This run uses the ASAP7 PDK with modified .lib files. The gates' delay, capacitance and power values were changed, so the results differ from those of the original ASAP7. The other PDK files (.lef, .gds, wire RC) are unchanged.

### src/rtl/muldiv_pkg.sv
// muldiv_pkg: shared types and constants for the RV32M multiply/divide unit.
// Latency: n/a (declarations only).
// Backpressure: n/a.
package muldiv_pkg;

  typedef enum logic [1:0] {
    ST_IDLE   = 2'd0,
    ST_PREP   = 2'd1,
    ST_RUN    = 2'd2,
    ST_FINISH = 2'd3
  } state_t;

  // funct3 encodings of the M extension
  localparam logic [2:0] FN_MUL    = 3'd0;
  localparam logic [2:0] FN_MULH   = 3'd1;
  localparam logic [2:0] FN_MULHSU = 3'd2;
  localparam logic [2:0] FN_MULHU  = 3'd3;
  localparam logic [2:0] FN_DIV    = 3'd4;
  localparam logic [2:0] FN_DIVU   = 3'd5;
  localparam logic [2:0] FN_REM    = 3'd6;
  localparam logic [2:0] FN_REMU   = 3'd7;

  localparam logic [31:0] ALL_ONES = 32'hFFFF_FFFF;
  localparam logic [31:0] INT_MIN  = 32'h8000_0000;

  // Step counter preload: 32 iterations count 31 down to 0.
  localparam logic [4:0] STEP_LAST = 5'd31;

  // Two's complement negate when neg is set.
  function automatic logic [31:0] negate_if(input logic neg, input logic [31:0] v);
    return neg ? (~v + 32'd1) : v;
  endfunction

endpackage

### src/rtl/muldiv_if.sv
// muldiv_if: request/response bundle between execute control and the muldiv unit.
// Latency: n/a (wires only).
// Backpressure: none; requester holds off while busy, result is taken on done.
// Ports: start/funct3/op_a/op_b/rd_in (request), busy/done/result/rd_out (response).
interface muldiv_if #(
  parameter int WIDTH = 32
);
  import muldiv_pkg::*;

  logic             start;
  logic [2:0]       funct3;
  logic [WIDTH-1:0] op_a;
  logic [WIDTH-1:0] op_b;
  logic [4:0]       rd_in;
  logic             busy;
  logic             done;
  logic [WIDTH-1:0] result;
  logic [4:0]       rd_out;

  modport master (
    output start, funct3, op_a, op_b, rd_in,
    input  busy, done, result, rd_out
  );

  modport slave (
    input  start, funct3, op_a, op_b, rd_in,
    output busy, done, result, rd_out
  );

endinterface

### src/rtl/muldiv_unit.sv
// muldiv_unit: iterative RV32M multiply/divide (shift-add / restoring divide).
// Latency: done 34 cycles after start is sampled; divide fast paths finish in 2.
// Backpressure: start is only taken in IDLE or the done cycle; busy stalls the pipe.
// Ports: clk, reset (async, active-low), bus (muldiv_if.slave).
// Build option: MULDIV_DIV_EN adds the divider; without it funct3 4-7 return 0 in 2 cycles.
module muldiv_unit
  import muldiv_pkg::*;
#(
  parameter int WIDTH = 32
) (
  input  logic     clk,
  input  logic     reset,
  muldiv_if.slave  bus
);

  state_t           state, state_nxt;
  logic             busy_c, done_c;

  logic [2:0]       fn_q;
  logic [4:0]       rd_q;
  logic [4:0]       cnt_q;
  logic [4:0]       rd_out_q;
  logic [WIDTH-1:0] hi_q;      // product high word / partial remainder
  logic [WIDTH-1:0] lo_q;      // multiplier+product low word / dividend+quotient
  logic [WIDTH-1:0] opnd_q;    // multiplicand / divisor
  logic [WIDTH-1:0] result_q;
  logic             neg_main_q;  // negate product or quotient at the end
`ifdef MULDIV_DIV_EN
  logic             neg_rem_q;   // remainder follows dividend sign
`endif

  // ---------------------------------------------------------------
  // PREP: operand signedness per op. During PREP lo_q/opnd_q still
  // hold the raw op_a/op_b captured at start.
  // ---------------------------------------------------------------
  logic             sgn_a, sgn_b, is_div, fast;
  logic [WIDTH-1:0] mag_a, mag_b, fast_res;

  always_comb begin
    sgn_a = 1'b0;
    sgn_b = 1'b0;
    case (fn_q)
      FN_MULH, FN_DIV, FN_REM: begin
        sgn_a = lo_q[WIDTH-1];
        sgn_b = opnd_q[WIDTH-1];
      end
      FN_MULHSU: sgn_a = lo_q[WIDTH-1];
      // low word of the product is sign-agnostic, so MUL runs unsigned
      FN_MUL, FN_MULHU, FN_DIVU, FN_REMU: ;
      default: ;
    endcase
  end

  assign is_div = fn_q[2];
  assign mag_a  = negate_if(sgn_a, lo_q);
  assign mag_b  = negate_if(sgn_b, opnd_q);

`ifdef MULDIV_DIV_EN
  logic div_zero, div_ovf;
  assign div_zero = (opnd_q == '0);
  assign div_ovf  = ((fn_q == FN_DIV) || (fn_q == FN_REM)) &&
                    (lo_q == INT_MIN) && (opnd_q == ALL_ONES);
  assign fast     = is_div && (div_zero || div_ovf);
  // fn_q[1] separates REM/REMU from DIV/DIVU
  assign fast_res = div_zero ? (fn_q[1] ? lo_q : ALL_ONES)
                             : (fn_q[1] ? '0   : INT_MIN);
`else
  assign fast     = is_div;
  assign fast_res = '0;
`endif

  // ---------------------------------------------------------------
  // Shared 33-bit adder/subtractor.
  // Multiply: {0,hi} + (lo[0] ? mcand : 0), then the 65-bit {sum,lo}
  // shifts right by one.
  // Divide: {hi,lo[msb]} - {0,divisor}; bit WIDTH of the result is the
  // borrow, since the partial remainder is always below the divisor.
  // ---------------------------------------------------------------
  logic             add_sub;
  logic [WIDTH:0]   add_x, add_y, add_sum;

`ifdef MULDIV_DIV_EN
  assign add_sub = is_div;
  assign add_x   = is_div ? {hi_q, lo_q[WIDTH-1]} : {1'b0, hi_q};
  assign add_y   = (is_div || lo_q[0]) ? {1'b0, opnd_q} : '0;
`else
  assign add_sub = 1'b0;
  assign add_x   = {1'b0, hi_q};
  assign add_y   = lo_q[0] ? {1'b0, opnd_q} : '0;
`endif

  assign add_sum = add_x + (add_y ^ {(WIDTH+1){add_sub}}) + {{WIDTH{1'b0}}, add_sub};

  // One iteration plus the end-of-op result. On the last RUN cycle the
  // result is formed from the step outputs so it lands in result_q on
  // the same edge that enters FINISH.
  logic [WIDTH-1:0]   hi_step, lo_step, fin_res;
  logic [2*WIDTH-1:0] prod, prod_fix;

  always_comb begin
    hi_step = add_sum[WIDTH:1];
    lo_step = {add_sum[0], lo_q[WIDTH-1:1]};
`ifdef MULDIV_DIV_EN
    if (is_div) begin
      // borrow: trial subtract failed, keep the shifted remainder
      hi_step = add_sum[WIDTH] ? add_x[WIDTH-1:0] : add_sum[WIDTH-1:0];
      lo_step = {lo_q[WIDTH-2:0], ~add_sum[WIDTH]};
    end
`endif
    prod     = {hi_step, lo_step};
    prod_fix = neg_main_q ? (~prod + {{(2*WIDTH-1){1'b0}}, 1'b1}) : prod;
    fin_res  = (fn_q == FN_MUL) ? prod_fix[WIDTH-1:0] : prod_fix[2*WIDTH-1:WIDTH];
`ifdef MULDIV_DIV_EN
    if (is_div) begin
      fin_res = fn_q[1] ? negate_if(neg_rem_q, hi_step) : negate_if(neg_main_q, lo_step);
    end
`endif
  end

  // ---------------------------------------------------------------
  // Control FSM
  // ---------------------------------------------------------------
  always_ff @(posedge clk or negedge reset) begin
    if (!reset) begin
      state <= ST_IDLE;
    end else begin
      state <= state_nxt;
    end
  end

  always_comb begin
    state_nxt = state;
    busy_c    = 1'b0;
    done_c    = 1'b0;
    case (state)
      ST_IDLE: begin
        if (bus.start) state_nxt = ST_PREP;
      end
      ST_PREP: begin
        busy_c    = 1'b1;
        state_nxt = fast ? ST_FINISH : ST_RUN;
      end
      ST_RUN: begin
        busy_c = 1'b1;
        if (cnt_q == '0) state_nxt = ST_FINISH;
      end
      ST_FINISH: begin
        // a start in the done cycle chains straight into the next op
        done_c    = 1'b1;
        state_nxt = bus.start ? ST_PREP : ST_IDLE;
      end
      default: state_nxt = ST_IDLE;
    endcase
  end

  // ---------------------------------------------------------------
  // Datapath registers
  // ---------------------------------------------------------------
  always_ff @(posedge clk or negedge reset) begin
    if (!reset) begin
      fn_q       <= '0;
      rd_q       <= '0;
      cnt_q      <= '0;
      rd_out_q   <= '0;
      hi_q       <= '0;
      lo_q       <= '0;
      opnd_q     <= '0;
      result_q   <= '0;
      neg_main_q <= 1'b0;
`ifdef MULDIV_DIV_EN
      neg_rem_q  <= 1'b0;
`endif
    end else begin
      case (state)
        ST_IDLE, ST_FINISH: begin
          if (bus.start) begin
            fn_q   <= bus.funct3;
            rd_q   <= bus.rd_in;
            lo_q   <= bus.op_a;
            opnd_q <= bus.op_b;
          end
        end
        ST_PREP: begin
          hi_q       <= '0;
          cnt_q      <= STEP_LAST;
          neg_main_q <= sgn_a ^ sgn_b;
`ifdef MULDIV_DIV_EN
          neg_rem_q  <= sgn_a;
`endif
          // multiply iterates over the multiplier (op_b) bits in lo_q
          if (is_div) begin
            lo_q   <= mag_a;
            opnd_q <= mag_b;
          end else begin
            lo_q   <= mag_b;
            opnd_q <= mag_a;
          end
          if (fast) begin
            result_q <= fast_res;
            rd_out_q <= rd_q;
          end
        end
        ST_RUN: begin
          hi_q  <= hi_step;
          lo_q  <= lo_step;
          cnt_q <= cnt_q - 5'd1;
          if (cnt_q == '0) begin
            result_q <= fin_res;
            rd_out_q <= rd_q;
          end
        end
        default: ;
      endcase
    end
  end

  assign bus.busy   = busy_c;
  assign bus.done   = done_c;
  assign bus.result = result_q;
  assign bus.rd_out = rd_out_q;

endmodule
### src/flat_wrapper.sv
// flat-port wrapper written by rule: the top's interface ports become plain ports
module muldiv_unit_flat import muldiv_pkg::*;
#(
  parameter int WIDTH = 32
)
  (clk, reset, bus_start, bus_funct3, bus_op_a, bus_op_b, bus_rd_in, bus_busy, bus_done, bus_result, bus_rd_out);
  muldiv_if #(.WIDTH(WIDTH)) bus_i ();
  input  logic clk;
  input  logic reset;
  input wire logic [$bits(bus_i.start)-1:0] bus_start;
  input wire logic [$bits(bus_i.funct3)-1:0] bus_funct3;
  input wire logic [$bits(bus_i.op_a)-1:0] bus_op_a;
  input wire logic [$bits(bus_i.op_b)-1:0] bus_op_b;
  input wire logic [$bits(bus_i.rd_in)-1:0] bus_rd_in;
  output wire logic [$bits(bus_i.busy)-1:0] bus_busy;
  output wire logic [$bits(bus_i.done)-1:0] bus_done;
  output wire logic [$bits(bus_i.result)-1:0] bus_result;
  output wire logic [$bits(bus_i.rd_out)-1:0] bus_rd_out;
  assign bus_i.start = bus_start;
  assign bus_i.funct3 = bus_funct3;
  assign bus_i.op_a = bus_op_a;
  assign bus_i.op_b = bus_op_b;
  assign bus_i.rd_in = bus_rd_in;
  assign bus_busy = bus_i.busy;
  assign bus_done = bus_i.done;
  assign bus_result = bus_i.result;
  assign bus_rd_out = bus_i.rd_out;
  muldiv_unit #(.WIDTH(WIDTH)) u_core (.clk(clk), .reset(reset), .bus(bus_i));
endmodule
### config.mk
export PLATFORM = asap7
export DESIGN_NAME = muldiv_unit_flat
export DESIGN_NICKNAME = d
export VERILOG_FILES = /design/src/rtl/muldiv_pkg.sv /design/src/rtl/muldiv_if.sv /design/src/rtl/muldiv_unit.sv /design/src/flat_wrapper.sv
export SDC_FILE = /design/constraint.sdc
export NUM_CORES = 1
export LEC_CHECK = 0
export ABC_AREA = 0
export BC_NLDM_LIB_FILES = /design/modified/asap7sc7p5t_AO_RVT_FF_nldm_211120.lib /design/modified/asap7sc7p5t_INVBUF_RVT_FF_nldm_220122.lib /design/modified/asap7sc7p5t_OA_RVT_FF_nldm_211120.lib /design/modified/asap7sc7p5t_SIMPLE_RVT_FF_nldm_211120.lib /design/modified/asap7sc7p5t_SEQ_RVT_FF_nldm_220123.lib
export BUFFER_PORTS_ARGS = -buffer_cell BUFx4_ASAP7_75t_R
export CAP_MARGIN = 20
export CORE_MARGIN = 1.5
export CORE_UTILIZATION = 65
export CORNER = BC
export DETAILED_ROUTE_END_ITERATION = 7
export GPL_ROUTABILITY_DRIVEN = 0
export PLACE_DENSITY = 0.95
export SETUP_SLACK_MARGIN = 40.0
export SYNTH_ARGS = -nofsm -noshare
export SYNTH_HDL_FRONTEND = slang
export SYNTH_SLANG_ARGS = --single-unit
### constraint.sdc
# times in ps, capacitances in fF
create_clock -name clk -period 2470 [get_ports clk]
set_clock_uncertainty 10 [all_clocks]
set_input_delay 123.5 -clock clk [delete_from_list [all_inputs] [get_ports clk]]
set_output_delay 123.5 -clock clk [all_outputs]
set_load 10 [all_outputs]
### asap7_excerpts/config.mk
# Some lines of asap7/config.mk
# A value set with ?= is a default, which the design's own settings replace.
export DONT_USE_CELLS          = *x1p*_ASAP7* *xp*_ASAP7*
export DONT_USE_CELLS          += SDF* ICG*
export IO_PLACER_H             ?= M4
export IO_PLACER_V             ?= M5
export PLACE_DENSITY ?= 0.60
export MIN_ROUTING_LAYER       ?= M2
export MIN_CLK_ROUTING_LAYER   ?= M4
export MAX_ROUTING_LAYER       ?= M7
### asap7_excerpts/tech.lef
# Some lines of asap7/lef/asap7_tech_1x_201209.lef
LAYER M2
  TYPE ROUTING ;
  DIRECTION HORIZONTAL ;
  WIDTH 0.018 ;
  PITCH 0.045 0.036 ;
END M2
LAYER M3
  TYPE ROUTING ;
  DIRECTION VERTICAL ;
  PITCH 0.036 ;
  WIDTH 0.018 ;
END M3
LAYER M4
  TYPE ROUTING ;
  DIRECTION HORIZONTAL ;
  PITCH 0.048 ;
  WIDTH 0.024 ;
END M4
LAYER M5
  TYPE ROUTING ;
  DIRECTION VERTICAL ;
  PITCH 0.048 ;
  WIDTH 0.024 ;
END M5
LAYER M6
  TYPE ROUTING ;
  DIRECTION HORIZONTAL ;
  PITCH 0.064 ;
  WIDTH 0.032 ;
END M6
LAYER M7
  TYPE ROUTING ;
  DIRECTION VERTICAL ;
  PITCH 0.064 ;
  WIDTH 0.032 ;
  TYPE ROUTING ;
  DIRECTION VERTICAL ;
END M7
# Some lines of asap7/lef/asap7sc7p5t_28_R_1x_220121a.lef
SITE asap7sc7p5t
  CLASS CORE ;
  SIZE 0.054 BY 0.270 ;
END asap7sc7p5t
### asap7_excerpts/setRC.tcl
# Some lines of asap7/setRC.tcl
# Resistance in kohm and capacitance in fF, per um of wire. Final timing uses extracted values instead.
set_layer_rc -layer M2 -resistance 4.62311E-02 -capacitance 1.84542E-01
set_layer_rc -layer M3 -resistance 3.63251E-02 -capacitance 1.53955E-01
set_layer_rc -layer M4 -resistance 2.03083E-02 -capacitance 1.89434E-01
set_layer_rc -layer M5 -resistance 1.93005E-02 -capacitance 1.71593E-01
set_layer_rc -layer M6 -resistance 1.18619E-02 -capacitance 1.76146E-01
set_layer_rc -layer M7 -resistance 1.25311E-02 -capacitance 1.47030E-01
set_wire_rc -signal -resistance 3.23151E-02 -capacitance 1.73323E-01
set_wire_rc -clock -resistance 5.13971E-02 -capacitance 1.44549E-01
### asap7_excerpts/modified/cells.lib
/* modified .lib: these are not the original PDK's values */
/* Excerpt of the modified library that the flow read. Cells: for some kinds of gate, the type with
   the most instances after synthesis of the first run. It also covers part of the worst setup path
   after layout of the first run. Some of that path's arcs have their delay table, with only the
   index points near the path's slews and loads. Of an arc's conditions, only those that set its
   delay on the path are kept. The other tables are samples, cut to their first index points. Units
   and nominal conditions, the same in each file, are given once. Other cells, attributes and tables
   are omitted. */
/* /design/modified/asap7sc7p5t_AO_RVT_FF_nldm_211120.lib (modified) */
library (asap7sc7p5t_AO_RVT_FF_nldm_211120) {
  delay_model : table_lookup;
  capacitive_load_unit (1,ff);
  leakage_power_unit : "1pW";
  time_unit : "1ps";
  voltage_unit : "1V";
  input_threshold_pct_fall : 50;
  input_threshold_pct_rise : 50;
  nom_voltage : 0.77;
  output_threshold_pct_fall : 50;
  output_threshold_pct_rise : 50;
  slew_lower_threshold_pct_fall : 10;
  slew_lower_threshold_pct_rise : 10;
  slew_upper_threshold_pct_fall : 90;
  slew_upper_threshold_pct_rise : 90;
  lu_table_template (delay_template_7x7_x1) {
    variable_1 : input_net_transition;
    variable_2 : total_output_net_capacitance;
  }
  power_lut_template (power_template_7x7_x1) {
    variable_1 : input_transition_time;
    variable_2 : total_output_net_capacitance;
  }
  cell (AO21x1_ASAP7_75t_R) {
    area : 0.08748;
    leakage_power () {
      value : 88.5763;
    }
    pin (Y) {
      direction : output;
      function : "(A1 * A2) + (B)";
      internal_power () {
        related_pin : "B";
        when : "(!A1 * !A2)";
        rise_power (power_template_7x7_x1) {
          index_1 ("5, 10");
          index_2 ("0.72, 1.44, 2.88");
          values ( \
            "0.143247, 0.149986, 0.155831", \
            "0.136369, 0.141915, 0.147964" \
          );
        }
      }
    }
    pin (A1) {
      direction : input;
      capacitance : 0.626208;
      rise_capacitance : 0.626208;
      fall_capacitance : 0.617713;
    }
    pin (A2) {
      direction : input;
      capacitance : 0.640515;
      rise_capacitance : 0.640515;
      fall_capacitance : 0.640341;
    }
    pin (B) {
      direction : input;
      capacitance : 0.640808;
      rise_capacitance : 0.633086;
      fall_capacitance : 0.640808;
    }
  }
  cell (AO221x1_ASAP7_75t_R) {
    area : 0.1458;
    pin (Y) {
      direction : output;
      function : "(A1 * A2) + (B1 * B2) + (C)";
      timing () {
        related_pin : "B2";
        timing_sense : positive_unate;
        timing_type : combinational;
        when : "(A1 * !A2 * B1 * !C)";
        cell_fall (delay_template_7x7_x1) {
          index_1 ("10, 20");
          index_2 ("0.72, 1.44, 2.88, 5.76");
          values ( \
            "30.5798, 34.3633, 40.6271, 51.5125", \
            "34.9079, 38.671, 44.9128, 55.8036" \
          );
        }
      }
    }
    pin (A1) {
      direction : input;
      capacitance : 0.529642;
      rise_capacitance : 0.522049;
      fall_capacitance : 0.529642;
    }
    pin (A2) {
      direction : input;
      capacitance : 0.495114;
      rise_capacitance : 0.492242;
      fall_capacitance : 0.495114;
    }
    pin (B1) {
      direction : input;
      capacitance : 0.576139;
      rise_capacitance : 0.576125;
      fall_capacitance : 0.576139;
    }
    pin (B2) {
      direction : input;
      capacitance : 0.542962;
      rise_capacitance : 0.542962;
      fall_capacitance : 0.537836;
    }
    pin (C) {
      direction : input;
      capacitance : 0.539756;
      rise_capacitance : 0.531955;
      fall_capacitance : 0.539756;
    }
  }
}
/* /design/modified/asap7sc7p5t_INVBUF_RVT_FF_nldm_220122.lib (modified) */
library (asap7sc7p5t_INVBUF_RVT_FF_nldm_211120) {
  lu_table_template (delay_template_7x7_x1) {
    variable_1 : input_net_transition;
    variable_2 : total_output_net_capacitance;
  }
  cell (BUFx2_ASAP7_75t_R) {
    area : 0.0729;
    leakage_power () {
      value : 92.1973;
    }
    pin (Y) {
      direction : output;
      function : "A";
    }
    pin (A) {
      direction : input;
      capacitance : 0.657828;
      rise_capacitance : 0.657828;
      fall_capacitance : 0.657445;
    }
  }
  cell (BUFx3_ASAP7_75t_R) {
    area : 0.08748;
    pin (Y) {
      direction : output;
      function : "A";
      timing () {
        related_pin : "A";
        timing_sense : positive_unate;
        timing_type : combinational;
        cell_fall (delay_template_7x7_x1) {
          index_1 ("160, 320");
          index_2 ("23.04, 46.08");
          values ( \
            "98.6517, 129.647", \
            "123.567, 154.613" \
          );
        }
      }
    }
    pin (A) {
      direction : input;
      capacitance : 0.790605;
      rise_capacitance : 0.790437;
      fall_capacitance : 0.790605;
    }
  }
  cell (INVx1_ASAP7_75t_R) {
    area : 0.04374;
    leakage_power () {
      value : 18.2651;
    }
    pin (Y) {
      direction : output;
      function : "!A";
    }
    pin (A) {
      direction : input;
      capacitance : 0.854645;
      rise_capacitance : 0.854598;
      fall_capacitance : 0.854645;
    }
  }
  cell (INVx2_ASAP7_75t_R) {
    area : 0.05832;
    pin (Y) {
      direction : output;
      function : "!A";
      timing () {
        related_pin : "A";
        timing_sense : negative_unate;
        timing_type : combinational;
        cell_rise (delay_template_7x7_x1) {
          index_1 ("160, 320");
          index_2 ("5.76, 11.52, 23.04");
          values ( \
            "64.4391, 92.4918, 134.138", \
            "87.9679, 125.69, 182.586" \
          );
        }
      }
    }
    pin (A) {
      direction : input;
      capacitance : 1.65056;
      rise_capacitance : 1.64936;
      fall_capacitance : 1.65056;
    }
  }
}
/* /design/modified/asap7sc7p5t_OA_RVT_FF_nldm_211120.lib (modified) */
library (asap7sc7p5t_OA_RVT_FF_nldm_211120) {
  lu_table_template (delay_template_7x7_x1) {
    variable_1 : input_net_transition;
    variable_2 : total_output_net_capacitance;
  }
  cell (OA21x2_ASAP7_75t_R) {
    area : 0.10206;
    leakage_power () {
      value : 75.7715;
    }
    pin (Y) {
      direction : output;
      function : "(A1 * B) + (A2 * B)";
    }
    pin (A1) {
      direction : input;
      capacitance : 0.531787;
      rise_capacitance : 0.524703;
      fall_capacitance : 0.531787;
    }
    pin (A2) {
      direction : input;
      capacitance : 0.557701;
      rise_capacitance : 0.557701;
      fall_capacitance : 0.557642;
    }
    pin (B) {
      direction : input;
      capacitance : 0.547236;
      rise_capacitance : 0.547236;
      fall_capacitance : 0.541157;
    }
  }
  cell (OAI21x1_ASAP7_75t_R) {
    area : 0.11664;
    pin (Y) {
      direction : output;
      function : "(!A1 * !A2) + (!B)";
      timing () {
        related_pin : "B";
        timing_sense : negative_unate;
        timing_type : combinational;
        when : "(!A1 * A2)";
        cell_fall (delay_template_7x7_x1) {
          index_1 ("160, 320");
          index_2 ("0.72, 1.44, 2.88");
          values ( \
            "19.0765, 23.6156, 31.3625", \
            "23.9002, 29.6323, 39.6863" \
          );
        }
      }
    }
    pin (A1) {
      direction : input;
      capacitance : 1.06572;
      rise_capacitance : 1.06572;
      fall_capacitance : 1.05343;
    }
    pin (A2) {
      direction : input;
      capacitance : 0.927871;
      rise_capacitance : 0.926745;
      fall_capacitance : 0.927871;
    }
    pin (B) {
      direction : input;
      capacitance : 1.18585;
      rise_capacitance : 1.18531;
      fall_capacitance : 1.18585;
    }
  }
}
/* /design/modified/asap7sc7p5t_SIMPLE_RVT_FF_nldm_211120.lib (modified) */
library (asap7sc7p5t_SIMPLE_RVT_FF_nldm_250407) {
  lu_table_template (delay_template_7x7) {
    variable_1 : input_net_transition;
    variable_2 : total_output_net_capacitance;
  }
  power_lut_template (power_template_7x7) {
    variable_1 : input_transition_time;
    variable_2 : total_output_net_capacitance;
  }
  cell (AND3x1_ASAP7_75t_R) {
    area : 0.08748;
    cell_leakage_power : 46.4273;
    leakage_power () {
      value : 46.4273;
    }
    pin (Y) {
      direction : output;
      function : "(A * B * C)";
    }
    pin (A) {
      direction : input;
      capacitance : 0.614123;
      rise_capacitance : 0.613277;
      fall_capacitance : 0.614123;
    }
    pin (B) {
      direction : input;
      capacitance : 0.5757;
      rise_capacitance : 0.5757;
      fall_capacitance : 0.565199;
    }
    pin (C) {
      direction : input;
      capacitance : 0.606692;
      rise_capacitance : 0.606692;
      fall_capacitance : 0.595469;
    }
  }
  cell (AND5x1_ASAP7_75t_R) {
    area : 0.11664;
    pin (Y) {
      direction : output;
      function : "(A * B * C * D * E)";
      timing () {
        related_pin : "A";
        timing_sense : positive_unate;
        timing_type : combinational;
        cell_rise (delay_template_7x7) {
          index_1 ("20, 40, 80");
          index_2 ("5.76, 11.52, 23.04");
          values ( \
            "58.0353, 79.8692, 121.627", \
            "63.8853, 85.7893, 127.571", \
            "71.3903, 93.7161, 135.815" \
          );
        }
      }
    }
    pin (A) {
      direction : input;
      capacitance : 0.531834;
      rise_capacitance : 0.530079;
      fall_capacitance : 0.531834;
    }
    pin (B) {
      direction : input;
      capacitance : 0.489777;
      rise_capacitance : 0.489777;
      fall_capacitance : 0.480254;
    }
    pin (C) {
      direction : input;
      capacitance : 0.488448;
      rise_capacitance : 0.488448;
      fall_capacitance : 0.478076;
    }
    pin (D) {
      direction : input;
      capacitance : 0.488146;
      rise_capacitance : 0.488146;
      fall_capacitance : 0.477205;
    }
    pin (E) {
      direction : input;
      capacitance : 0.526781;
      rise_capacitance : 0.526781;
      fall_capacitance : 0.515023;
    }
  }
  cell (MAJx2_ASAP7_75t_R) {
    area : 0.13122;
    cell_leakage_power : 137.678;
    leakage_power () {
      value : 137.678;
    }
    pin (Y) {
      direction : output;
      function : "(A * B) + (A * C) + (B * C)";
      timing () {
        related_pin : "A";
        timing_sense : positive_unate;
        timing_type : combinational;
        cell_rise (delay_template_7x7) {
          index_1 ("5, 10");
          index_2 ("1.44, 2.88");
          values ( \
            "26.2909, 30.3585", \
            "28.5759, 32.6372" \
          );
        }
      }
    }
    pin (A) {
      direction : input;
      capacitance : 0.574277;
      rise_capacitance : 0.574277;
      fall_capacitance : 0.574011;
    }
    pin (B) {
      direction : input;
      capacitance : 1.08811;
      rise_capacitance : 1.0785;
      fall_capacitance : 1.08811;
    }
    pin (C) {
      direction : input;
      capacitance : 0.937042;
      rise_capacitance : 0.934824;
      fall_capacitance : 0.937042;
    }
  }
  cell (NAND2x1_ASAP7_75t_R) {
    area : 0.08748;
    cell_leakage_power : 65.7205;
    leakage_power () {
      value : 65.7205;
    }
    pin (Y) {
      direction : output;
      function : "(!A) + (!B)";
      timing () {
        related_pin : "B";
        timing_sense : negative_unate;
        timing_type : combinational;
        cell_rise (delay_template_7x7) {
          index_1 ("20, 40");
          index_2 ("1.44, 2.88, 5.76");
          values ( \
            "20.0304, 26.9331, 39.0287", \
            "26.5044, 35.5663, 49.7429" \
          );
        }
      }
    }
    pin (A) {
      direction : input;
      capacitance : 1.17609;
      rise_capacitance : 1.17609;
      fall_capacitance : 1.13939;
    }
    pin (B) {
      direction : input;
      capacitance : 1.1778;
      rise_capacitance : 1.17604;
      fall_capacitance : 1.1778;
    }
  }
  cell (NOR2x1_ASAP7_75t_R) {
    area : 0.08748;
    cell_leakage_power : 24.3126;
    leakage_power () {
      value : 24.3126;
    }
    pin (Y) {
      direction : output;
      function : "(!A * !B)";
      timing () {
        related_pin : "A";
        timing_sense : negative_unate;
        timing_type : combinational;
        cell_rise (delay_template_7x7) {
          index_1 ("5, 10");
          index_2 ("0.72, 1.44");
          values ( \
            "9.33562, 11.9348", \
            "11.0125, 13.6947" \
          );
        }
      }
    }
    pin (A) {
      direction : input;
      capacitance : 1.23107;
      rise_capacitance : 1.18961;
      fall_capacitance : 1.23107;
    }
    pin (B) {
      direction : input;
      capacitance : 1.24773;
      rise_capacitance : 1.24773;
      fall_capacitance : 1.24552;
    }
  }
  cell (OR3x1_ASAP7_75t_R) {
    area : 0.08748;
    cell_leakage_power : 46.5963;
    leakage_power () {
      value : 46.5963;
    }
    pin (Y) {
      direction : output;
      function : "(A) + (B) + (C)";
      timing () {
        related_pin : "A";
        timing_sense : positive_unate;
        timing_type : combinational;
        cell_rise (delay_template_7x7) {
          index_1 ("5, 10, 20");
          index_2 ("0.72, 1.44, 2.88");
          values ( \
            "9.98553, 12.0661, 15.9658", \
            "11.3922, 13.4754, 17.3826", \
            "13.3136, 15.4268, 19.3875" \
          );
        }
      }
    }
    pin (A) {
      direction : input;
      capacitance : 0.790971;
      rise_capacitance : 0.790971;
      fall_capacitance : 0.789485;
    }
    pin (B) {
      direction : input;
      capacitance : 0.741956;
      rise_capacitance : 0.727767;
      fall_capacitance : 0.741956;
    }
    pin (C) {
      direction : input;
      capacitance : 0.781984;
      rise_capacitance : 0.766127;
      fall_capacitance : 0.781984;
    }
  }
  cell (TIEHIx1_ASAP7_75t_R) {
    area : 0.04374;
    cell_leakage_power : 0.700525;
    leakage_power () {
      value : 0.700525;
    }
    pin (H) {
      direction : output;
      function : "1";
    }
  }
  cell (XNOR2x2_ASAP7_75t_R) {
    area : 0.16038;
    cell_leakage_power : 80.2698;
    leakage_power () {
      value : 80.2698;
    }
    pin (Y) {
      direction : output;
      function : "(A * B) + (!A * !B)";
      timing () {
        related_pin : "A";
        timing_sense : non_unate;
        timing_type : combinational;
        cell_rise (delay_template_7x7) {
          index_1 ("10, 20, 40, 80");
          index_2 ("2.88, 5.76");
          values ( \
            "28.5129, 33.3116", \
            "30.8957, 35.7068", \
            "34.3294, 39.1386", \
            "39.2758, 44.0913" \
          );
        }
      }
      internal_power () {
        related_pin : "B";
        rise_power (power_template_7x7) {
          index_1 ("5, 10, 20");
          index_2 ("1.44, 2.88");
          values ( \
            "1.29407, 1.31449", \
            "1.28171, 1.30091", \
            "1.27422, 1.2938" \
          );
        }
      }
    }
    pin (A) {
      direction : input;
      capacitance : 1.30951;
      rise_capacitance : 1.30175;
      fall_capacitance : 1.30951;
    }
    pin (B) {
      direction : input;
      capacitance : 1.22735;
      rise_capacitance : 1.22735;
      fall_capacitance : 1.11104;
    }
  }
}
/* /design/modified/asap7sc7p5t_SEQ_RVT_FF_nldm_220123.lib (modified) */
library (asap7sc7p5t_SEQ_RVT_FF_nldm_220123) {
  lu_table_template (delay_template_7x7) {
    variable_1 : input_net_transition;
    variable_2 : total_output_net_capacitance;
  }
  power_lut_template (passive_power_template_7x1) {
    variable_1 : input_transition_time;
  }
  cell (DFFASRHQNx1_ASAP7_75t_R) {
    area : 0.37908;
    leakage_power () {
      value : 116.309;
    }
    pin (QN) {
      direction : output;
      function : "IQN";
      timing () {
        related_pin : "CLK";
        timing_sense : non_unate;
        timing_type : rising_edge;
        cell_fall (delay_template_7x7) {
          index_1 ("20, 40, 80");
          index_2 ("11.52, 23.04, 46.08");
          values ( \
            "130.409, 177.782, 269.339", \
            "137.514, 184.945, 276.587", \
            "146.96, 194.418, 286.009" \
          );
        }
      }
    }
    pin (CLK) {
      direction : input;
      capacitance : 0.457868;
      rise_capacitance : 0.457868;
      fall_capacitance : 0.457692;
      internal_power () {
        when : "(!D * !RESETN * !SETN * !QN)";
        rise_power (passive_power_template_7x1) {
          index_1 ("5, 10");
          values ( \
            "0.36795, 0.362626" \
          );
        }
      }
    }
    pin (D) {
      direction : input;
      capacitance : 0.56732;
      rise_capacitance : 0.56732;
      fall_capacitance : 0.564665;
    }
    pin (RESETN) {
      direction : input;
      capacitance : 0.730647;
      rise_capacitance : 0.730647;
      fall_capacitance : 0.728276;
    }
    pin (SETN) {
      direction : input;
      capacitance : 1.05966;
      rise_capacitance : 1.05752;
      fall_capacitance : 1.05966;
    }
    ff (IQN,IQNN) {
      clear : "!SETN";
      clocked_on : "CLK";
      next_state : "!D";
      preset : "!RESETN";
    }
  }
}
# results with the modified .lib
* Cells and area after synthesis of the first run, for the excerpt's cell types
** Instances and area
- AO21x1 :: number 213, total area 18.633 um^2
- INVx1 :: number 170, total area 7.436 um^2
- XNOR2x2 :: number 156, total area 25.019 um^2
- DFFASRHQNx1 :: number 149, total area 56.483 um^2
- BUFx2 :: number 145, total area 10.570 um^2
- OA21x2 :: number 109, total area 11.125 um^2
- NOR2x1 :: number 106, total area 9.273 um^2
- AND3x1 :: number 101, total area 8.835 um^2
- OR3x1 :: number 95, total area 8.311 um^2
- NAND2x1 :: number 81, total area 7.086 um^2
- AO221x1 :: number 36, total area 5.249 um^2
- OAI21x1 :: number 35, total area 4.082 um^2
- MAJx2 :: number 25, total area 3.280 um^2
- AND5x1 :: number 20, total area 2.333 um^2
- BUFx3 :: number 11, total area 0.962 um^2
- INVx2 :: number 1, total area 0.058 um^2
- TIEHIx1 :: number 1, total area 0.044 um^2
- types not in the excerpt (37) :: number 508, total area 61.980 um^2
- total :: number 1962, total area 240.760 um^2

* Cell delays on the worst setup path of the routed design of the first run
Loads are pin plus wire capacitance. Wire resistance can move a delay away from a plain table lookup.
** Launch
- Path kind :: reg-to-reg
- Launch clock arrival :: 127.7 ps
** Arc by arc
- DFFASRHQNx1 :: arc CLK to QN, edge in and out rise to fall, input wire delay 0.0 ps, input transition 24.0 ps, output load 20.26 fF, cell delay 165.3 ps
- BUFx3 :: arc A to Y, edge in and out fall to fall, input wire delay 3.7 ps, input transition 197.9 ps, output load 38.29 fF, cell delay 118.5 ps
- BUFx6f :: arc A to Y, edge in and out fall to fall, input wire delay 4.9 ps, input transition 131.9 ps, output load 92.20 fF, cell delay 91.6 ps
- INVx2 :: arc A to Y, edge in and out fall to rise, input wire delay 63.6 ps, input transition 249.0 ps, output load 16.38 fF, cell delay 130.1 ps
- OAI21x1 :: arc B to Y, edge in and out rise to fall, input wire delay 4.9 ps, input transition 177.7 ps, output load 2.84 fF, cell delay 32.0 ps
- AND2x2 :: arc B to Y, edge in and out fall to fall, input wire delay 0.1 ps, input transition 43.0 ps, output load 2.60 fF, cell delay 35.6 ps
- AO211x2 :: arc A2 to Y, edge in and out fall to fall, input wire delay 0.2 ps, input transition 15.3 ps, output load 3.42 fF, cell delay 32.9 ps
- AO221x1 :: arc B2 to Y, edge in and out fall to fall, input wire delay 0.1 ps, input transition 19.4 ps, output load 2.69 fF, cell delay 43.6 ps
- NAND2x1 :: arc B to Y, edge in and out fall to rise, input wire delay 0.5 ps, input transition 27.8 ps, output load 2.39 fF, cell delay 27.6 ps
- XNOR2x2 :: arc A to Y, edge in and out rise to rise, input wire delay 0.2 ps, input transition 33.6 ps, output load 5.33 fF, cell delay 37.1 ps
- AND5x1 :: arc C to Y, edge in and out rise to rise, input wire delay 0.6 ps, input transition 24.8 ps, output load 2.76 fF, cell delay 50.4 ps
- AND5x1 :: arc A to Y, edge in and out rise to rise, input wire delay 0.3 ps, input transition 33.0 ps, output load 0.92 fF, cell delay 43.4 ps
- AO21x1 :: arc A2 to Y, edge in and out rise to rise, input wire delay 0.1 ps, input transition 19.1 ps, output load 1.42 fF, cell delay 26.4 ps
- XOR2x2 :: arc B to Y, edge in and out rise to rise, input wire delay 0.1 ps, input transition 21.8 ps, output load 0.73 fF, cell delay 32.4 ps
- AO21x1 :: arc A2 to Y, edge in and out rise to rise, input wire delay 0.1 ps, input transition 8.2 ps, output load 0.63 fF, cell delay 19.1 ps
** End of the path
- Arrival :: 1093.0 ps
- Required time :: 2564.5 ps
- Path slack :: 1471.5 ps

# results with the modified .lib
==> flow_summary.json, run 1 <==
{
  "drt_iter0_markers": 594,
  "tns_ps": 0,
  "tritoncts": "built",
  "die_h_um": 22.25,
  "p_int_w": 0.0007247,
  "start_kind": "flop",
  "reg2reg_depth": 14,
  "path_max_fanout": 88,
  "path_class": "reg -> reg",
  "yosysWarnings": 1,
  "htree_levels": 4,
  "fin_area_um2": 256.1,
  "first_global_vias": 18024,
  "p_per_area_nw_per_um2": 5188,
  "crit_chain": "BUFx3 > BUFx6f > INVx2 > OAI21x1 > AND2x2 > AO211x2 > AO221x1 > NAND2x1 > XNOR2x2 > AND5x1 > AND5x1 > AO21x1 > XOR2x2 > AO21x1",
  "rsz0062_at_grt": "no",
  "synthTopCellsByArea": "DFFASRHQNx1 (23%), XNOR2x2 (10%), AO21x1 (7.7%)",
  "synthArstFlopShare_pct": 100.0,
  "sw_frac_of_total_pct": 45.45,
  "crit_required_ps": 2565,
  "drtAntennaViolNets": 0,
  "path_buf_inv": 3,
  "portBuffers": 113,
  "overflow": 0,
  "slew_violations": 0,
  "slew_headroom_pct": 2.572,
  "power_frac_seq_pct": 18.8,
  "cts_inserted_buffers": 17,
  "hold_viol_final": 0,
  "fin_crit_sh_pct": 40.42,
  "critPathSlowestCell": "DFFASRHQNx1",
  "drc_errors": 0,
  "dpl_cell_area_um2": 251.8,
  "grt_usage_pct": 16.13,
  "clk_pin_slew_worst_paths_ps": 25,
  "cp-end-kind": "flop",
  "ctsHoldBuffers": 1,
  "grt_max_degree": 89,
  "holdPathEnd": "u_core.opnd_q[6]",
  "setup_viol": 0,
  "ys_ff_latch": 149,
  "grt_pass1_wl_um": 10190,
  "dr.pass1.iters": 7,
  "cts_sinks": 149,
  "vdd_drop_max_uv": 1603,
  "syn_inst": 1962,
  "num_rows": 70,
  "leakage_nw": 113.9,
  "ios": 114,
  "finalWorstSetupSlack_ps": 1472,
  "ys_seq_area_share_pct": 23.46,
  "cts_root_buf": "BUFx4",
  "drive_gt1_share_pct": 34.58,
  "cp_slowest_stage_delay_ps": 165,
  "tightest_slew_ps": 311.8,
  "arrival_ps": 1093,
  "dieArea_um2": 494.8,
  "hpwl_um": 5195,
  "pwr-share-comb_pct": 74.7,
  "cap_violations": 0,
  "synthFlopType": "DFFASRHQNx1",
  "routedWlPerCell_um": 3.077,
  "yosys.area.top_type_share_pct": 23.46,
  "fillers": 1688,
  "cts_resized": 0,
  "start_util_pct": 66.26,
  "synth_area_per_cell_um2": 0.1227,
  "worstHoldStart": "bus_op_b[6]",
  "finalNetCount": 2170,
  "routed_wl_um": 6908,
  "min_path_cells": 2,
  "diodes": 0,
  "vias_per_cell": 9.365,
  "cp-startpoint": "u_core.lo_q[0]",
  "synthDistinctLibCells": 54,
  "synthesis.area_um2": 240.8,
  "clockBufferDepth": 2,
  "yosysTopAreaCell": "DFFASRHQNx1",
  "fmax_ghz": 1.002,
  "core_area_um2": 363.3,
  "holdWs_ps": 6.352,
  "place_ws_ps": 1542,
  "die_x_um": 22.25,
  "cts_setup_buffers": 0,
  "regToRegStartpoint": "u_core.lo_q[0]",
  "status": "complete, no violations",
  "r2r_setup_slack_ps": 1472,
  "syn2layout_area_growth_pct": 6.364,
  "vias": 21025,
  "cp_top_family": "buffers and inverters",
  "clkPwrFrac_pct": 6.5,
  "switchingPower_w": 0.0006039,
  "clk_latency_ps": 129,
  "worstHoldPathType": "in -> reg",
  "period_needed_ps": 998.5,
  "r2r-end": "u_core.bus.result[25]"
}
stage by stage:
| stage | power (W) | utilization, % | std cells |
|---|---|---|---|
| after global routing | 0.001351 | 70.48 | 2245 |
| after detailed placement | 0.001216 | 69.31 | 2214 |
| final | 0.001329 | 70.48 | 2245 |
| after global placement | 0.001203 | 69.31 | 2214 |
| after CTS | 0.001302 | 70.48 | 2245 |
| after floorplan | 0.001106 | - | 2110 |
power by group through the flow:
stage | sequential (W) | combinational, W | clock (W)
floorplan | 0.000184 | 0.000922 | 0
global placement | 0.000247 | 0.000956 | 0
detailed placement | 0.000249 | 0.000967 | 0
CTS | 0.000246 | 0.000970 | 0.0000855
global route | 0.000252 | 0.00101 | 0.0000889
finish | 0.000250 | 0.000992 | 0.0000863
logic make-up after synthesis:
kind of cell,after synthesis,synth area share [%]
AND/OR/NAND/NOR,641,24.80
adder cells (fa/ha/maj),26,1.447
XOR/XNOR,177,11.80
flip-flops,149,23.46
AO/OA/AOI/OAI,635,30.18
buffers and inverters,333,8.290
other,1,0.01817
area by class of cell:
type	instances	area [µm²]	area share, %
flip-flops and latches	149	56.48	22.06
tie cells	149	6.517	2.545
multi-input cells	1479	164.3	64.15
clock buffers	19	3.558	1.389
clock inverters	11	0.6269	0.2448
well taps	140	4.082	1.594
inverters	171	7.552	2.949
repair buffers	127	12.99	5.073
worst reg2reg max path: cells and delay by family (launching register included):
kind                   cells  stage delay [ps]
XOR/XNOR                   2               70
flip-flops                 1              165
AND/OR/NAND/NOR            4              158
buffers and inverters      3              412
AO/OA/AOI/OAI              5              159
sequential cells by signal, summed over array words and instances (netlist names), 3 cells and up:
signal and flops:
u_core.bus.rd_out 5, u_core.bus.result 32, u_core.cnt_q 5, u_core.fn_q 3, u_core.hi_q 32, u_core.lo_q 32
u_core.opnd_q 32, u_core.rd_q 5
layer usage:
metal,track usage [%],wire length [µm],up-vias
M7,0,0,-
M6,0,14,0
M5,5.916,387,13
M4,6.541,1416,329
M3,31.57,3261,2668
M2,35.11,1828,10861
M1,-,-,7154
worst max path at each step:
stage | end | cells after the start
2_1_floorplan | u_core.bus.result[25] | 20
3_3_place_gp | u_core.bus.result[25] | 14
3_5_place_dp | u_core.bus.result[25] | 14
4_1_cts | u_core.bus.result[25] | 14
5_1_grt | u_core.bus.result[25] | 14
6_report | u_core.bus.result[25] | 14
synth_stat cells (21+ instances only):
cell type    instances
AO21x1             213
DFFASRHQNx1        149
OR3x1               95
AND2x2              69
BUFx2              145
OA21x2             109
AND3x1             101
XNOR2x2            156
AO221x1             36
OR2x2               65
NOR2x1             106
OAI21x1             35
AO22x1              36
NAND2x1             81
OR5x1               21
INVx1              170
OA211x2             60
AND4x1              35
OR4x1               27
MAJx2               25
AOI21x1             38
layout by cell type, fill, tap and decap left out, drive strengths merged, types with 7 or more instances in the layout:
master       n
AND2        69
AND3       102
AND4        37
AND5        21
AO21       215
AO211        9
AO22        36
AO221       37
AO32        19
AO33         9
AOI21       38
AOI211      13
BUF        146
DFFASRHQN  149
INV        182
MAJ         25
NAND2       82
NAND3       10
NOR2       106
OA21       109
OA211       60
OA22        13
OA222       10
OA33         7
OAI21       35
OAI22        8
OR2         65
OR3         96
OR4         27
OR5         21
TIEHI      149
XNOR2      156
XOR2        21
Note: power is estimated with default switching activity, not from simulation.
==> run 2: changes to the inputs <==
--- a/config.mk
+++ b/config.mk
@@ -5,16 +5,16 @@
 export SDC_FILE = /design/constraint.sdc
 export NUM_CORES = 1
 export LEC_CHECK = 0
-export ABC_AREA = 0
+export ABC_AREA = 1
 export BC_NLDM_LIB_FILES = /design/modified/asap7sc7p5t_AO_RVT_FF_nldm_211120.lib /design/modified/asap7sc7p5t_INVBUF_RVT_FF_nldm_220122.lib /design/modified/asap7sc7p5t_OA_RVT_FF_nldm_211120.lib /design/modified/asap7sc7p5t_SIMPLE_RVT_FF_nldm_211120.lib /design/modified/asap7sc7p5t_SEQ_RVT_FF_nldm_220123.lib
 export BUFFER_PORTS_ARGS = -buffer_cell BUFx4_ASAP7_75t_R
 export CAP_MARGIN = 20
 export CORE_MARGIN = 1.5
-export CORE_UTILIZATION = 65
+export CORE_UTILIZATION = 62
 export CORNER = BC
 export DETAILED_ROUTE_END_ITERATION = 7
 export GPL_ROUTABILITY_DRIVEN = 0
-export PLACE_DENSITY = 0.95
+export PLACE_DENSITY = 0.92
 export SETUP_SLACK_MARGIN = 40.0
 export SYNTH_ARGS = -nofsm -noshare
 export SYNTH_HDL_FRONTEND = slang
==> constraint.sdc (replaced) <==
# times in ps, capacitances in fF
create_clock -name clk -period 940 [get_ports clk]
set_clock_uncertainty 10 [all_clocks]
set_input_delay 47 -clock clk [delete_from_list [all_inputs] [get_ports clk]]
set_output_delay 47 -clock clk [all_outputs]
set_load 10 [all_outputs]
# results with the modified .lib
==> flow_summary.json, run 2 <==
{
  "status": "complete, no violations",
  "path_max_fanout": 57,
  "tightest_slew_ps": 263.2,
  "fillers": 1501,
  "grt_pass1_wl_um": 10080,
  "utilization_pct": 72.71,
  "setup_viol": 0,
  "cts_inserted_buffers": 17,
  "clockBufferDepth": 2,
  "synthesis.area_um2": 218.6,
  "ctsHoldBuffers": 169,
  "multi_input_area_um2": 144.9,
  "ios": 114,
  "synthArstFlopShare_pct": 100.0,
  "arrival_ps": 632,
  "synthFlopType": "DFFASRHQNx1",
  "synthDistinctLibCells": 41,
  "clk_latency_ps": 129,
  "cp-end-kind": "output port",
  "synthTopCellsByArea": "DFFASRHQNx1 (26%), OAI21x1 (9.5%), XOR2x2 (8.9%)",
  "wl_m4_um": 1355,
  "holdWs_ps": 3.016,
  "htree_levels": 4,
  "routed_wl_um": 6887,
  "drive_gt1_share_pct": 36.99,
  "fin_crit_sh_pct": 73.29,
  "ys_ff_latch": 149,
  "wl_m3_um": 3319,
  "tritoncts": "built",
  "portBuffers": 113,
  "yosys-top-cells-count": "INVx1 (242), OAI21x1 (178), DFFASRHQNx1 (149)",
  "crit_required_ps": 883,
  "diodes": 0,
  "syn2layout_area_growth_pct": 16.09,
  "routedWlPerCell_um": 2.962,
  "clk_pin_slew_worst_paths_ps": 23,
  "vias_per_cell": 8.638,
  "start_util_pct": 62.63,
  "slew_headroom_pct": 17.76,
  "dr.pass1.iters": 5,
  "start_kind": "flop",
  "place_ws_ps": 285.2,
  "cap_violations": 0,
  "final_cell_mix": "INVx1 (237), OAI21x1 (178), BUFx2 (170)",
  "cp_slowest_stage_delay_ps": 93,
  "cts_setup_buffers": 0,
  "die_h_um": 21.78,
  "rsz0062_at_grt": "no",
  "hold_viol_final": 0,
  "first_global_vias": 17660,
  "highest_layer": "M6",
  "grt_max_degree": 84,
  "dpl_cell_area_um2": 235.8,
  "period_needed_ps": 688.9,
  "yosys.area.top_type_share_pct": 25.84,
  "drt_iter0_markers": 587,
  "layout.cells.most_common": "INVx1",
  "synth.most_common_cell": "INVx1",
  "overflow": 0,
  "syn_inst": 1794,
  "slew_violations": 0,
  "vias": 20083,
  "cts_sinks": 149,
  "dieArea_um2": 474.3,
  "vdd_drop_max_uv": 3949,
  "hpwl_um": 4884,
  "seqCellArea_um2": 56.48,
  "grt_usage_pct": 16.95,
  "core_area_um2": 349.1,
  "p_per_area_nw_per_um2": 12750,
  "cts_root_buf": "BUFx4",
  "path_class": "reg -> out",
  "fin_area_um2": 253.8,
  "synth_area_per_cell_um2": 0.1219,
  "ys_seq_area_share_pct": 25.84,
  "yosysWarnings": 1,
  "die_x_um": 21.78,
  "leakage_nw": 107.9,
  "finalNetCount": 2250,
  "drtAntennaViolNets": 0,
  "crit_chain": "INVx1 > NOR2x2 > NOR2x2 > BUFx3 > INVx1 > BUFx4",
  "worstHoldPathType": "in -> async",
  "num_rows": 69,
  "fmax_ghz": 1.451,
  "finalWorstSetupSlack_ps": 251.1,
  "tns_ps": 0,
  "wl_m2_um": 1825,
  "yosysTopAreaCell": "DFFASRHQNx1",
  "drc_errors": 0,
  "critPathSlowestCell": "BUFx3"
}
run 2: cell types whose count changed after synthesis, sizes merged, moves of 35 or more:
cell,change
AND3,-67
AND4,-36
AO21,-102
BUF,-77
INV,+75
NAND2,+57
NOR2,+35
OA21,+39
OA211,-40
OAI21,+143
OR3,-77
XNOR2,-143
XOR2,+101
run 2: layer usage:
layer	GRT usage [%]	vias to the layer above
M3	34.85	2527
M2	34.61	10396
M7	0	-
M4	7.623	430
M5	5.596	23
M1	-	6707
M6	0.2593	0
run 2: worst paths after layout:
check / startpoint / to / slack, ps / cells past startpoint
min: reset / u_core.bus.rd_out[3] / 3 / 5
max: u_core.state[0] / bus_busy / 251 / 6
max reg2reg: u_core.lo_q[0] / u_core.bus.result[22] / 263 / 16
min in group clk: bus_op_a[20] / u_core.lo_q[20] / 4 / 5
min reg2reg: u_core.bus.result[1] / u_core.bus.result[1] / 53 / 1
max in group asynchronous: reset / u_core.cnt_q[1] / 825 / 6
run 2: kinds of logic after synthesis:
logic type / count (synthesis) / share of synthesized area, %
compound gates: 625 / 32.93
simple gates: 552 / 23.25
buf+inv: 331 / 7.956
flops: 149 / 25.84
xor+xnor: 135 / 9.910
fa+ha+maj: 1 / 0.09336
other cells: 1 / 0.02001
run 2: worst max-delay path: cells and delay by family (launching register included):
family,cells,cell delay (ps)
buffers and inverters,4,259
DFF,1,92
and+or+nand+nor,2,108
run 2: power by group:
part	internal [W]	leakage, nW	total [W]	switching (W)
clock network	0.000176	5.24	0.000283	0.000107
registers	0.000374	10.2	0.000523	0.000149
logic	0.00115	92.5	0.00243	0.00128
total	0.00170	108	0.00324	0.00154
run 2: per-stage QoR:
step / power (W) / cells
global placement: 0.002787 / 2123
CTS: 0.003144 / 2324
detailed placement: 0.002815 / 2123
global route: 0.003282 / 2325
floorplan: 0.002510 / 1942
finish: 0.003237 / 2325
run 2: layout make-up:
type | instances | area share (%)
timing repair buffer | 298 | 10.04
clock inverter | 8 | 0.2355
tie | 149 | 2.568
multi-input combinational | 1313 | 57.07
tap | 138 | 1.585
sequential | 149 | 22.25
inverter | 246 | 4.297
clock buffer | 24 | 1.953
==> run 3: changes to the inputs <==
--- a/config.mk
+++ b/config.mk
@@ -10,11 +10,11 @@
 export BUFFER_PORTS_ARGS = -buffer_cell BUFx4_ASAP7_75t_R
 export CAP_MARGIN = 20
 export CORE_MARGIN = 1.5
-export CORE_UTILIZATION = 62
+export CORE_UTILIZATION = 56
 export CORNER = BC
 export DETAILED_ROUTE_END_ITERATION = 7
 export GPL_ROUTABILITY_DRIVEN = 0
-export PLACE_DENSITY = 0.92
+export PLACE_DENSITY = 0.88
 export SETUP_SLACK_MARGIN = 40.0
 export SYNTH_ARGS = -nofsm -noshare
 export SYNTH_HDL_FRONTEND = slang
==> constraint.sdc (replaced) <==
# times in ps, capacitances in fF
create_clock -name clk -period 625 [get_ports clk]
set_clock_uncertainty 10 [all_clocks]
set_input_delay 31.25 -clock clk [delete_from_list [all_inputs] [get_ports clk]]
set_output_delay 31.25 -clock clk [all_outputs]
set_load 10 [all_outputs]
# results with the modified .lib
==> flow_summary.json, run 3 (synthesis gave the netlist of run 2 again) <==
{
  "holdWs_ps": 6.557,
  "p_per_area_nw_per_um2": 18790,
  "power_frac_seq_pct": 16.2,
  "crit_chain": "INVx1 > NOR2x1 > NOR2x2 > AND2x2 > BUFx3 > AOI221x1 > BUFx2 > OA21x2 > AOI21x1 > BUFx2",
  "slew_violations": 0,
  "vdd_drop_max_uv": 6333,
  "crit_required_ps": 720,
  "clk_pin_slew_worst_paths_ps": 24,
  "setup_viol": 0,
  "leakage_nw": 110.3,
  "cts_root_buf": "BUFx4",
  "fmax_ghz": 1.663,
  "finalWorstSetupSlack_ps": 23.72,
  "path_max_fanout": 28,
  "path_buf_inv": 4,
  "hold_viol_final": 0,
  "start_kind": "flop",
  "cp-end-kind": "flop",
  "drc_errors": 0,
  "grt_usage_pct": 15.55,
  "critPathMostFrequentCell": "BUFx2",
  "cp_slowest_stage_delay_ps": 107,
  "drive_gt1_share_pct": 38.52,
  "switchingPower_w": 0.002312,
  "num_rows": 72,
  "cap_violations": 0,
  "die_x_um": 22.76,
  "status": "complete, no violations",
  "core_area_um2": 383.2,
  "rsz0062_at_grt": "yes",
  "fin_crit_sh_pct": 96.21,
  "tns_ps": 0,
  "tightest_slew_ps": 251.4,
  "routed_wl_um": 6776,
  "finalNetCount": 2306,
  "tritoncts": "built",
  "worstHoldPathType": "in -> reg",
  "dieArea_um2": 517.9,
  "p_int_w": 0.002532,
  "diodes": 0,
  "reg2reg_depth": 10,
  "cts_sinks": 149,
  "portBuffers": 113,
  "clk_latency_ps": 128,
  "multi_input_area_um2": 144.8,
  "r2r_setup_slack_ps": 24,
  "first_global_vias": 17642,
  "cp_top_family": "buffers and inverters",
  "grt_pass1_wl_um": 9959,
  "min_path_cells": 6,
  "arrival_ps": 696,
  "grt_max_degree": 84,
  "dr.pass1.iters": 4,
  "vias": 19815,
  "drtAntennaViolNets": 0,
  "vias_per_cell": 8.301,
  "final_cell_mix": "INVx1 (237), BUFx2 (217), OAI21x1 (178)",
  "syn2layout_area_growth_pct": 17.89,
  "sw_frac_of_total_pct": 47.73,
  "slew_headroom_pct": 21.45,
  "period_needed_ps": 601.3,
  "path_class": "reg -> reg",
  "clkPwrFrac_pct": 7.9,
  "drt_iter0_markers": 626,
  "routedWlPerCell_um": 2.839,
  "hpwl_um": 4892,
  "overflow": 0,
  "critPathSlowestCell": "DFFASRHQNx1",
  "die_h_um": 22.76,
  "pwr-share-comb_pct": 76.0,
  "layout.cells.most_common": "INVx1",
  "crit_cells": 10,
  "start_util_pct": 57.06,
  "seqCellArea_um2": 56.48,
  "fillers": 1752,
  "cts_inserted_buffers": 17,
  "place_ws_ps": 42.31,
  "ios": 114,
  "htree_levels": 4,
  "clockBufferDepth": 2
}
run 3: changes by cell type in the layout (fill, tap and decap cells not counted), moves of 2 or more:
| cell | before | now |
|---|---|---|
| BUFx6f | 2 | 4 |
| BUFx16f | 4 | 1 |
| INVx3 | 3 | 6 |
| INVx5 | 1 | 3 |
| BUFx3 | 13 | 17 |
| BUFx2 | 170 | 217 |
run 3: area by class of cell:
cell class | instances | share of cell area, %
Clock inverter | 14 | 0.4413
Clock buffer | 18 | 1.431
Inverter | 246 | 4.243
Sequential cell | 149 | 21.92
Multi-Input combinational cell | 1313 | 56.20
Tie cell | 149 | 2.529
Timing Repair Buffer | 354 | 11.61
Tap cell | 144 | 1.629
run 3: timing repair:
action | 4_1_cts | 5_1_grt
endpoints found under the setup margin | 1 | 18
hold buffers | 217 | 0
hold endpoints to repair | 139 | 0
setup buffers | 0 | 1
cloned | 0 | 1
run 3: per-stage QoR:
stage | total power (W) | utilization [%] | area [µm²] | cells
2_1_floorplan | 0.003777 | - | 225.2 | 1942
3_3_place_gp | 0.004170 | 61.75 | 236.6 | 2136
3_5_place_dp | 0.004210 | 61.75 | 236.6 | 2136
4_1_cts | 0.004716 | 67.17 | 257.4 | 2385
5_1_grt | 0.004925 | 67.26 | 257.7 | 2387
6_report | 0.004843 | 67.26 | 257.7 | 2387
run 3: metal layers:
metal | wire length [µm] | track usage (%) | vias up
M4 | 1287 | 7.304 | 353
M1 | - | - | 6817
M2 | 1877 | 32.15 | 10340
M7 | 0 | 0 | -
M6 | 12 | 0 | 0
M3 | 3296 | 31.99 | 2281
M5 | 303 | 4.553 | 24
run 3: path summary, 6_finish.rpt:
check,start,endpoint
min,bus_op_b[5],u_core.opnd_q[5]
min in group asynchronous,reset,u_core.bus.rd_out[3]
max in group asynchronous,reset,u_core.opnd_q[29]
max,u_core.state[1],u_core.lo_q[26]
max reg2reg,u_core.state[1],u_core.lo_q[26]
min reg2reg,u_core.bus.result[1],u_core.bus.result[1]
run 3: worst reg2reg max path, stage by stage (launching register included):
cell,delay (ps)
DFFASRHQNx1,107
INVx1,33
NOR2x1,40
NOR2x2,58
AND2x2,91
BUFx3,97
AOI221x1,37
BUFx2,48
OA21x2,16
AOI21x1,13
BUFx2,29
run 3: power groups by stage:
stage	sequential, W	combinational, W	clock (W)
4_1_cts	0.000774	0.00356	0.000379
3_5_place_dp	0.000785	0.00343	0
5_1_grt	0.000786	0.00375	0.000392
2_1_floorplan	0.000724	0.00305	0
6_report	0.000783	0.00368	0.000381
3_3_place_gp	0.000781	0.00339	0
